### src/rtl/rc4_pkg.sv
// Shared types and helpers for the RC4 message-decrypt stage.
package rc4_pkg;

    localparam int unsigned MSG_LEN_MAX = 32;
    localparam int unsigned S_SIZE      = 256;

    // One state per PRGA micro-step, plus IDLE and DONE.
    typedef enum logic [3:0] {
        IDLE,
        RD_SI,
        WAIT1,
        CAP_SI,
        RD_SJ,
        WAIT2,
        CAP_SJ,
        WR_SI,
        WR_SJ,
        RD_F,
        WAIT3,
        CAP_F,
        WR_D,
        NEXT,
        DONE
    } state_t;

    // Plaintext is accepted only if it is a lowercase letter or a space.
    function automatic logic is_valid_char(input logic [7:0] b);
        return ((b >= 8'h61) && (b <= 8'h7A)) || (b == 8'h20);
    endfunction

endpackage

### src/rtl/rc4_decrypt_msg.sv
// RC4 PRGA over a pre-scheduled S RAM; XORs the keystream with the encrypted
// message, writes plaintext to the decrypted-message RAM and flags validity.
module rc4_decrypt_msg
    import rc4_pkg::*;
#(
    parameter int unsigned MSG_LEN          = 32,
    parameter int unsigned RD_WAIT          = 1,
    parameter int unsigned ABORT_ON_INVALID = 1
) (
    input  logic                          clk,
    input  logic                          reset,
    input  logic                          start,
    input  logic [MSG_LEN_MAX-1:0][7:0]   rom_data,
    output logic [7:0]                    s_address,
    output logic [7:0]                    s_data,
    output logic                          s_wren,
    input  logic [7:0]                    s_q,
    output logic [4:0]                    d_address,
    output logic [7:0]                    d_data,
    output logic                          d_wren,
    output logic                          done,
    output logic                          msg_valid
);

    state_t      r_state;
    state_t      w_next;

    logic [7:0]  r_i;
    logic [7:0]  r_j;
    logic [7:0]  r_si;
    logic [7:0]  r_sj;
    logic [7:0]  r_f;
    logic [4:0]  r_k;
    logic [1:0]  r_wait;
    logic        r_msg_valid;

    logic [7:0]  w_plain;
    logic [7:0]  w_f_addr;
    logic        w_wait_last;
    logic        w_finish;

    assign w_plain     = r_f ^ rom_data[r_k];
    assign w_f_addr    = r_si + r_sj;
    assign w_wait_last = (r_wait == 2'(RD_WAIT - 1));
    assign w_finish    = (r_k == 5'(MSG_LEN - 1)) ||
                         ((ABORT_ON_INVALID != 0) && !r_msg_valid);
    assign msg_valid   = r_msg_valid;

    // State register.
    always_ff @(posedge clk or negedge reset) begin
        if (!reset) r_state <= IDLE;
        else        r_state <= w_next;
    end

    // PRGA datapath: indices, captured S values, wait counter, validity flag.
    always_ff @(posedge clk or negedge reset) begin
        if (!reset) begin
            r_i         <= '0;
            r_j         <= '0;
            r_si        <= '0;
            r_sj        <= '0;
            r_f         <= '0;
            r_k         <= '0;
            r_wait      <= '0;
            r_msg_valid <= 1'b0;
        end else begin
            case (r_state)
                IDLE: if (start) begin
                    r_i         <= '0;
                    r_j         <= '0;
                    r_k         <= '0;
                    r_wait      <= '0;
                    r_msg_valid <= 1'b1;
                end
                RD_SI:  r_i <= r_i + 8'd1;
                WAIT1, WAIT2, WAIT3:
                    r_wait <= w_wait_last ? '0 : r_wait + 2'd1;
                CAP_SI: begin
                    r_si <= s_q;
                    r_j  <= r_j + s_q;
                end
                CAP_SJ: r_sj <= s_q;
                CAP_F:  r_f  <= s_q;
                WR_D:   if (!is_valid_char(w_plain)) r_msg_valid <= 1'b0;
                NEXT:   if (!w_finish) r_k <= r_k + 5'd1;
                default: ;
            endcase
        end
    end

    // Next-state and RAM strobes; read addresses are held through the wait
    // states so RAMs with an output register still see a stable address.
    always_comb begin
        w_next    = r_state;
        s_address = '0;
        s_data    = '0;
        s_wren    = 1'b0;
        d_address = '0;
        d_data    = '0;
        d_wren    = 1'b0;
        done      = 1'b0;
        case (r_state)
            IDLE:   if (start) w_next = RD_SI;
            RD_SI:  begin s_address = r_i + 8'd1; w_next = WAIT1; end
            WAIT1:  begin s_address = r_i; if (w_wait_last) w_next = CAP_SI; end
            CAP_SI: begin s_address = r_i; w_next = RD_SJ; end
            RD_SJ:  begin s_address = r_j; w_next = WAIT2; end
            WAIT2:  begin s_address = r_j; if (w_wait_last) w_next = CAP_SJ; end
            CAP_SJ: begin s_address = r_j; w_next = WR_SI; end
            WR_SI:  begin s_address = r_i; s_data = r_sj; s_wren = 1'b1; w_next = WR_SJ; end
            WR_SJ:  begin s_address = r_j; s_data = r_si; s_wren = 1'b1; w_next = RD_F; end
            RD_F:   begin s_address = w_f_addr; w_next = WAIT3; end
            WAIT3:  begin s_address = w_f_addr; if (w_wait_last) w_next = CAP_F; end
            CAP_F:  begin s_address = w_f_addr; w_next = WR_D; end
            WR_D:   begin
                d_address = r_k;
                d_data    = w_plain;
                d_wren    = 1'b1;
                w_next    = NEXT;
            end
            NEXT:   w_next = w_finish ? DONE : RD_SI;
            DONE:   begin done = 1'b1; if (!start) w_next = IDLE; end
            default: w_next = IDLE;
        endcase
    end

endmodule

### config.mk
export PLATFORM = ihp-sg13g2
export DESIGN_NAME = rc4_decrypt_msg
export DESIGN_NICKNAME = d
export VERILOG_FILES = /design/src/rtl/rc4_pkg.sv /design/src/rtl/rc4_decrypt_msg.sv
export SDC_FILE = /design/constraint.sdc
export NUM_CORES = 1
export LEC_CHECK = 0
export ABC_AREA = 1
export ABC_CLOCK_PERIOD_IN_PS = 1400
export BUFFER_PORTS_ARGS = -buffer_cell sg13g2_buf_4
export CAP_MARGIN = 20
export CORE_UTILIZATION = 47
export CTS_BUF_LIST = sg13g2_buf_16
export DETAILED_ROUTE_END_ITERATION = 12
export PLACE_DENSITY = 0.8
export SYNTH_ARGS = -nofsm -noshare
export SYNTH_HDL_FRONTEND = slang
export SYNTH_SLANG_ARGS = --single-unit
### constraint.sdc
create_clock -name clk -period 1.4 [get_ports clk]
set_input_delay 0.14 -clock clk [delete_from_list [all_inputs] [get_ports clk]]
set_output_delay 0.14 -clock clk [all_outputs]
set_load 0.02 [all_outputs]
* Word level (Yosys, flattened, before mapping) *
Index checks and enable logic that the tools add are counted.
W data, S select, Z words.

storage, ports and cells
  register bits = 52
  output and inout port bits = 33
  word-level logic and storage cells = 91

operators by class
  bitwise gates (word level) = 1
  add/sub/neg operators = 5
  order comparisons = 3
  equal/unequal tests = 23
  muxes and demuxes = 28
  reduce and logical (&&, ||, !) cells = 22

operator list
  operator               count
  $pmux W4 S15           1
  $pmux W8 S2            3
  $bmux W8 S5            1
  $pmux W8 S4            1
  $eq A4 B4 Y1 const B   7
  $mux W4                6
  $mux W8                3
  $add A8 B8 Y8          2
  $eq A4 B3 Y1 const B   4
  $mux W5                3
  $ne A2 B2 Y1 const B   7
  $pmux W5 S2            1
  $reduce_bool A2 Y1     5
  $reduce_or A3 Y1       3
  $add A8 B1 Y8 const B  1
  $eq A4 B2 Y1 const B   2
  $eq A8 B6 Y1 const B   1
  $ge A8 B7 Y1 const B   1
  $le A8 B7 Y1 const B   1
  $xor A8 B8 Y8          1
  $lt A5 B6 Y1 const B   1
  $reduce_and A2 Y1      3
  $reduce_and A3 Y1      2
  $add A5 B1 Y5 const B  1
  15 further kinds       21

* Logic depth before layout (Yosys ltp) *
Gate-level depths: netlist of the first run.

  word-level depth = 8
  mapped depth = 20

* Worst setup path before layout of the first run *
OpenSTA, ideal clock, no wires.

  kind = reg2reg
  start point = register r_k[1]
  end point = register r_msg_valid (netlist: msg_valid)
  data required time = 1.279 ns
  library setup time = 0.121 ns
  stages on the path, launching flop included = 18
  setup slack = -0.046 ns
  path buffers = 4
  arrival = 1.325 ns
  clock period less this slack = 1.446 ns
  cells stage by stage = dfrbpq_1 -> buf_16 -> inv_16 -> nor2_2 -> buf_8 -> buf_16 -> buf_8 -> a21oi_1 -> nand3_1 -> nand3_1 -> nand3_1 -> nand2_2 -> nor2_1 -> nand3b_1 -> nor2_2 -> nor2b_2 -> nand2_1 -> a21oi_2

on the way
  cells in the longest elaborated chain, start to end = 8
  elaborated cells between the ends (all ways) = 10
  those cells by class = 2 x order compare; 2 x eq/ne; 2 x mux; 1 x bitwise; 3 x reduce/logical

ends and longest elaborated chain
  element                                       line                   RTL
  from (decl)                                   rc4_decrypt_msg.sv:33  logic [4:0] r_k;
  from (signal assigned)                        rc4_decrypt_msg.sv:85  NEXT: if (!w_finish) r_k <= r_k + 5'd1;
  $bmux W8 S5 *                                 rc4_decrypt_msg.sv:42  assign w_plain = r_f ^ rom_data[r_k];
  $mux W8 (not written as such) *               rc4_decrypt_msg.sv:42
  $xor A8 B8 Y8 *                               rc4_decrypt_msg.sv:42
  $ge A8 B7 Y1 or $le A8 B7 Y1 (tied branches)  rc4_pkg.sv:28          return ((b >= 8'h61) && (b <= 8'h7A)) || (b == 8'h20);
  $logic_and A1 B1 Y1                           rc4_pkg.sv:28
  $logic_or A1 B1 Y1 *                          rc4_pkg.sv:28
  $ne A2 B2 Y1 (no line) *                      -
  $reduce_and A3 Y1 (no line) *                 -
  to (signal assigned)                          rc4_decrypt_msg.sv:65  r_msg_valid <= 1'b0;
  to (signal assigned)                          rc4_decrypt_msg.sv:73  r_msg_valid <= 1'b1;
  to (signal assigned)                          rc4_decrypt_msg.sv:84  WR_D: if (!is_valid_char(w_plain)) r_msg_valid <= 1'b0;
  to (decl)                                     rc4_decrypt_msg.sv:35  logic r_msg_valid;

Mark *: on every way between the ends. The rest lies on a longest branch, timed or not. The select of a mux whose other input is x is not followed.
A chain may end at the register's enable or synchronous reset.

* Worst setup path after layout of the first run *
  start point = register r_si[1]
  end point = output s_address[7]

on the way
  cells in the longest elaborated chain, start to end = 2

ends and longest elaborated chain
  element                 line                    RTL
  from (decl)             rc4_decrypt_msg.sv:30   logic [7:0] r_si;
  from (signal assigned)  rc4_decrypt_msg.sv:79   r_si <= s_q;
  $add A8 B8 Y8           rc4_decrypt_msg.sv:43   assign w_f_addr = r_si + r_sj;
  $pmux W8 S4             rc4_decrypt_msg.sv:102  case (r_state)
  to (decl)               rc4_decrypt_msg.sv:14   output logic [7:0] s_address,

No other way between the ends.

==> results by group, run 1 <==
Critical path
  • Startpoint class of the critical path: flop
  • FF-to-FF End: msg_valid
  • Crit path buf inv count: 1
  • Endpoint class of the critical path: primary output
  • Critical path arrival: 1.65 ns
  • Worst path cell trace: xor2_1 > nand2_2 > o21ai_1 > nand2_2 > o21ai_1 > nand2_2 > o21ai_1 > nand2_2 > o21ai_1 > nand2_2 > nand3_1 > nand2_1 > nand2_1 > nand2_2 > nand2_2 > nand2_2 > buf_8
  • Reg2reg path depth: 20
  • CP dominant cell by count: nand2_2
  • Max incr delay on CP: 0.19 ns
  • Worst flop-to-flop path startpoint: r_k[0]
  • Crit Path Class: reg2out
  • CP max stage cell: dfrbpq_2
  • Crit-path leading delay family: simple AND/OR/NAND/NOR gates
  • Flop2flop setup slack: -0.33 ns
  • Crit-path max FO: 4
  • Required time of the critical path: 1.26 ns

Detailed routing
  • Via count: 8367
  • Initial drt markers: 586
  • WL/cell: 27.0 µm
  • Metal2 wire length: 20800 µm
  • TritonRoute pass-1 iters: 5
  • DR DRC count: 0
  • Avg Vias per Cell: 5.75
  • WL Metal4: 2420 µm
  • WL Metal3: 16100 µm
  • Antenna Nets Post-Route: 0
  • Final WL: 39400 µm

Finish
  • Most frequent cells in the layout: buf_4 (302), nand3_1 (170), nand2_1 (159)
  • Layout cell share with drive strength beyond 1: 34.4%
  • Filler instances: 1054
  • Commonest non-fill, non-tap cell in the layout: buf_4
  • Nets: 1720
  • Final Util: 77.1%
  • Area Growth Syn to Fin: 60.7%
  • Antenna Cells: 0
  • Fin area: 0.0179 mm²

Job
  • Max-cap violations: 0

Status
  • Outcome: finished with violations
  • Violations in the final reports: negative setup slack

Clock network
  • Root buffer selected by CTS: buf_16
  • TritonCTS clock tree: built
  • Clk buf depth: 2
  • # hold bufs at CTS: 0
  • H-tree depth: 3
  • Clock Sinks: 52
  • Num CTS Buffers: 9
  • Worst-path clk slew: 0.02 ns
  • Insertion delay to the later sink of the worst-skew pair: 0.17 ns

Timing
  • Hold Fails Final Rpt: 0
  • Max-fanout violation count: 0
  • Final setup margin: -0.393 ns
  • Final period util: 128%
  • Slew @ Worst Pin: 0.256 ns
  • Fmax: 0.558 GHz
  • Final Skew: 0.00700 ns
  • Min Tclk post-route: 1.79 ns
  • Setup repair after global routing missed its margin: true
  • Rel. slew slack: 89.8%
  • # setup viols final: 18
  • Fin Setup TNS: -4.73 ns
  • Final slew viol count: 0

Floorplan
  • Die ar.: 0.0357 mm²
  • Tap cell count: 0
  • Initial Util: 47.9%
  • Row count: 40
  • CORE AREA: 0.0232 mm²
  • Ports: 300
  • Die span in y: 189 µm
  • Die width: 189 µm

Logic synthesis
  • Post-synthesis sequential area ratio: 22.9%
  • Post-Syn Nets: 1250
  • Share of the synthesized area in the top cell type: 22.9%
  • Synthesis Warnings: 1
  • Cells after Synth: 983
  • Synth top area cells: dfrbpq_1 (23%), nand3_1 (14%), nand2_1 (12%)
  • Syn_area_per_cell: 11.3 µm²
  • Post-synth top area cell: dfrbpq_1
  • Mapped cell area: 0.0111 mm²
  • Synth cell types: 35
  • Synthesized flop and latch total: 52
  • Top_reg_cell synth: dfrbpq_1

Global routing
  • Grt ovf: 0
  • Total track usage: 14.4%
  • First-pass GRT wire length: 58500 µm
  • Largest net degree at the start of global routing: 9
  • Vias in the first global route: 8066
  • Initial antenna violation count: 0

Power and ir drop
  • Final Power: 13500 µW
  • P_leak: 0.525 µW
  • Worst VDD drop: 19700 µV
  • Power Density: 755 mW/mm²

Hold path
  • Hold path start: s_q[7]
  • HP Class: in2reg
  • Worst Hold Depth: 3
  • Hold Path End: r_si[7]

Placement
  • Port Buffer Count: 299
  • Post-Place Cell Area: 0.0162 mm²
  • Routability cong.: 0.621
  • HPWL Detailed: 32900 µm
  • Pre-CTS setup slack: -0.368 ns
==> per-layer routing <==
| layer | vias up | track usage, % | part of all wire, % |
|---|---|---|---|
| Metal4 | 6 | 0.749 | 6.2 |
| Metal2 | 3822 | 38.0 | 53 |
| Metal1 | 4194 | - | - |
| Metal5 | - | 0 | 0.12 |
| Metal3 | 345 | 20.8 | 41 |
==> how the worst max path moves through the flow <==
stage,startpoint,to,depth (start not counted),slack [ns]
after floorplan,r_k[1],msg_valid,17,-0.03
after global placement,r_k[1],msg_valid,16,-0.19
after detailed placement,r_k[1],msg_valid,16,-0.37
after CTS,r_sj[1],s_address[7],17,-0.34
after global routing,r_si[1],s_address[7],17,-0.51
final,r_si[1],s_address[7],17,-0.39
==> registers in the layout, indices dropped and copies added, names as in the netlist <==
signal and flops:
msg_valid 1, r_f 8, r_i 8, r_j 8, r_k 5, r_si 8, r_sj 8, r_state 4
r_wait 2
==> per-stage QoR <==
step,hold slack [ns],std cells
detailed placement,0.286,1386
floorplan,0.237,983
global placement,0.283,1383
global route,0.148,1455
finish,0.157,1455
CTS,0.146,1459
==> synthesized netlist by cell type (all sizes together) (6+ instances only) <==
cell type,instances
nand4,6
dfrbpq,52
a22oi,7
o21ai,73
nand2,213
inv,94
nand2b,116
xor2,11
buf,56
nor2b,17
a21oi,89
nor2,58
nand3,170
==> power by group <==
part           internal (µW)  switching [µW]
Clock                    942             447
Sequential              2990             366
Combinational           4280            4490
Total                   8210            5300
==> worst reg2reg max path: cells and delay by family, from the launching register on <==
family                 cells  stage delay, ns
AO/OA/AOI/OAI              1            0.05
buffers and inverters      5            0.40
flip-flops                 1            0.18
AND/OR/NAND/NOR           14            0.97
==> kinds of logic after synthesis <==
group | share of synthesized area [%]
xor gates and xnor gates | 2.09
and+or+nand+nor | 45.2
AOI/OAI and AO/OA | 14.5
buffers and inverters | 15.3
DFF | 22.9
==> cell type report <==
class | count | area [µm²] | area share (%)
clock buffers | 9 | 408 | 2.28
clock inverters | 4 | 21.8 | 0.122
inverters | 94 | 564 | 3.15
multi-input cells | 781 | 7100 | 39.7
flip-flops and latches | 52 | 2560 | 14.3
repair buffers | 515 | 7250 | 40.5
==> timing repair <==
action | in CTS | in global routing
endpoints found under the setup margin | 17 | 35
endpoints found under the hold margin | 0 | 0
pin swaps | 54 | 62
setup buffers | 93 | 26
resized for setup | 71 | 60
Note: power is estimated with default switching activity, not from simulation.
==> run 2: changes to the inputs <==
Settings changed: ABC_AREA 1 to unset, BUFFER_PORTS_ARGS -buffer_cell sg13g2_buf_4 to -buffer_cell sg13g2_buf_2, CORE_UTILIZATION 47 to 46.
==> results by group, run 2 <==
Status
  • Outcome: finished with violations
  • Violations in the final reports: negative setup slack

Finish
  • Layout cell share with drive strength beyond 1: 42.9% (+8.5 points)
  • Commonest non-fill, non-tap cell in the layout: buf_2
  • Area Growth Syn to Fin: 41.0%
  • Area taken by flip-flops and latches: 0.00257 mm² (+0.64%)
  • Fin area: 0.0146 mm² (-18%)
  • Filler instances: 1020 (-3.2%)
  • Most frequent cells in the layout: buf_2 (323), buf_1 (104), mux4_1 (72)
  • Area of the multi-input gates: 0.00681 mm² (-4.1%)
  • Antenna Cells: 0 (unchanged)
  • Cell Count, Final, Fillers Out: 999 (-31%)
  • Nets: 1264 (-27%)

Timing
  • Final period util: 124% (-3.6 points)
  • Max-fanout violation count: 0 (unchanged)
  • Setup repair after global routing missed its margin: true
  • Rel. slew slack: 83.7% (-6.1 points)
  • Fmax: 0.574 GHz (+2.9%)
  • Slew @ Worst Pin: 0.409 ns (+0.153 ns)
  • Hold Fails Final Rpt: 0 (unchanged)
  • # setup viols final: 16 (-2)
  • Final Skew: 0.00409 ns (-0.00291 ns)
  • Final slew viol count: 0 (unchanged)
  • Final setup margin: -0.343 ns (+0.0504 ns)
  • Fin Setup TNS: -3.12 ns (+1.61 ns)
  • Min Tclk post-route: 1.74 ns (-0.0504 ns)

Logic synthesis
  • Cells after Synth: 582 (-41%)
  • Post-synth top area cell: mux4_1
  • Synthesized flop and latch total: 52 (unchanged)
  • Top_reg_cell synth: dfrbpq_1
  • Synth cell types: 36 (+2.9%)
  • Mapped cell area: 0.0104 mm² (-6.8%)
  • Post-synthesis sequential area ratio: 24.5% (+1.7 points)
  • Share of the synthesized area in the top cell type: 26.4% (+3.6 points)
  • Syn_area_per_cell: 17.8 µm² (+57%)
  • Post-Syn Nets: 849 (-32%)
  • Most numerous cell in the Yosys netlist: mux4_1
  • Synth top area cells: mux4_1 (26%), dfrbpq_1 (25%), mux2_1 (6.8%)
  • Post-synth top cells: mux4_1 (72), dfrbpq_1 (52), nand2_1 (50), o21ai_1 (50), nor2_1 (43)
  • Synthesis Warnings: 1 (unchanged)

Detailed routing
  • Final WL: 33800 µm (-14%)
  • WL/cell: 33.9 µm (+25%)
  • TritonRoute pass-1 iters: 4 (-1)
  • Antenna Nets Post-Route: 0 (unchanged)
  • Initial drt markers: 401 (-32%)
  • Avg Vias per Cell: 6.26 (+8.8%)
  • DR DRC count: 0 (unchanged)
  • Via count: 6252 (-25%)

Placement
  • Routability cong.: 0.684 (+10%)
  • Placed Instances: 947 (-32%)
  • Post-Place Cell Area: 0.0134 mm² (-17%)
  • HPWL Detailed: 28400 µm (-14%)
  • Pre-CTS setup slack: -0.308 ns (+0.0592 ns)
  • Port Buffer Count: 299 (unchanged)

Critical path
  • CP max stage cell: mux4_1
  • Critical path arrival: 1.60 ns (-0.05 ns)
  • Required time of the critical path: 1.26 ns (about the same)
  • Crit-path leading delay family: multiplexers
  • Worst path cell trace: buf_16 > buf_2 > buf_16 > mux4_1 > mux4_1 > mux2_1 > xnor2_1 > nand2b_1 > buf_2 > inv_2 > buf_8
  • Crit Path Class: reg2out
  • Crit-path max FO: 8 (+4)
  • Startpoint class of the critical path: flop
  • Max incr delay on CP: 0.26 ns (+0.07 ns)
  • Endpoint class of the critical path: primary output
  • Crit path buf inv count: 6 (+5)

Global routing
  • Initial antenna violation count: 0 (unchanged)
  • Vias in the first global route: 6360 (-21%)
  • Grt ovf: 0 (unchanged)
  • Total track usage: 12.8% (-1.6 points)
  • First-pass GRT wire length: 48500 µm (-17%)
  • Largest net degree at the start of global routing: 9 (unchanged)

Clock network
  • Insertion delay to the later sink of the worst-skew pair: 0.17 ns (about the same)
  • Root buffer selected by CTS: buf_16
  • # hold bufs at CTS: 0 (unchanged)
  • TritonCTS clock tree: built
  • Worst-path clk slew: 0.02 ns (about the same)
  • Clock Sinks: 52 (unchanged)
  • Num CTS Buffers: 9 (unchanged)
  • Clk buf depth: 2 (unchanged)
  • H-tree depth: 3 (unchanged)

Floorplan
  • Tap cell count: 0 (unchanged)
  • Die ar.: 0.0343 mm² (-3.9%)
  • Ports: 300 (unchanged)
  • Row count: 39 (-2.5%)
  • CORE AREA: 0.0221 mm² (-4.9%)
  • Die width: 185 µm (-2.0%)
  • Initial Util: 47.0% (-0.94 points)
  • Die span in y: 185 µm (-2.0%)

Power and ir drop
  • Worst VDD drop: 14000 µV (-29%)
  • Power Density: 835 mW/mm² (+11%)
  • P_leak: 0.607 µW (+16%)

Hold path
  • HP Class: in2reg

Job
  • Max-cap violations: 0 (unchanged)
[run 2: changes by cell type after synthesis, sizes merged, moves of 23 or more]
cell    change
a21oi      -64
nand3     -160
mux4       +72
o21ai      -23
nand2b    -101
mux2       +39
inv        -68
nand2     -162
[run 2: power by group]
part | total [µW] | switching, µW | internal [µW]
Sequential | 3350 | 447 | 2900
Combinational | 7480 | 3250 | 4230
Clock | 1390 | 448 | 943
Total | 12200 | 4150 | 8070
[run 2: logic make-up (layout without fill, tap and decap cells)]
kind of cell	Yosys count	after routing	synth area share (%)
buffers and inverters	86	503	11.2
and+or+nand+nor	189	189	15.6
xor gates and xnor gates	29	29	4.06
DFF	52	52	24.5
AOI/OAI and AO/OA	115	115	11.3
muxes	111	111	33.3
[run 2: per-stage QoR]
step | util, % | total power (µW) | hold WS, ns
after floorplan | - | 8310 | 0.237
after global placement | 60.8 | 9900 | 0.299
after detailed placement | 60.8 | 10000 | 0.304
after CTS | 64.7 | 11800 | 0.210
after global routing | 66.3 | 12900 | 0.210
final | 66.3 | 12200 | 0.220
[run 2: layout make-up]
type	count	share of cell area [%]
clock buffer	9	2.79
clock inverter	4	0.149
multi-input combinational	444	46.6
inverter	26	1.10
sequential	52	17.6
timing repair buffer	464	31.8
[run 2: repair_timing]
| action | in CTS | in global routing |
|---|---|---|
| setup endpoints to repair | 33 | 43 |
| gates cloned | 0 | 0 |
| pin swaps | 24 | 39 |
| resized for setup | 31 | 59 |
| setup buffers | 26 | 19 |
[run 2: routing by layer]
layer / up-vias / wire [µm] / share of wire [%] / GRT usage (%)
Metal5: - / 43 / 0.13 / 0
Metal4: 3 / 1760 / 5.2 / 0.746
Metal3: 261 / 15100 / 45 / 20.4
Metal1: 3096 / - / - / -
Metal2: 2892 / 16900 / 50 / 31.4
[run 2: worst register-to-register path, stage delays in order, from the launching register on]
cell and delay [ns]:
dfrbpq_2 0.20, buf_16 0.09, buf_1 0.08, buf_8 0.10
mux4_1 0.23, mux4_1 0.20, mux2_1 0.13, xnor2_1 0.10
nand2_1 0.08, or3_1 0.15, and2_1 0.08, a221oi_1 0.14
[run 2: path summary, 6_finish.rpt]
path	from	end	slack [ns]	cells past startpoint
min in group asynchronous	reset	r_i[2]	0.24	1
max	r_k[0]	d_data[5]	-0.34	11
min reg2reg	r_wait[0]	r_wait[0]	0.31	1
min	s_q[7]	r_si[7]	0.22	2
max reg2reg	r_k[0]	msg_valid	-0.32	11
max in group asynchronous	reset	r_si[0]	0.79	3
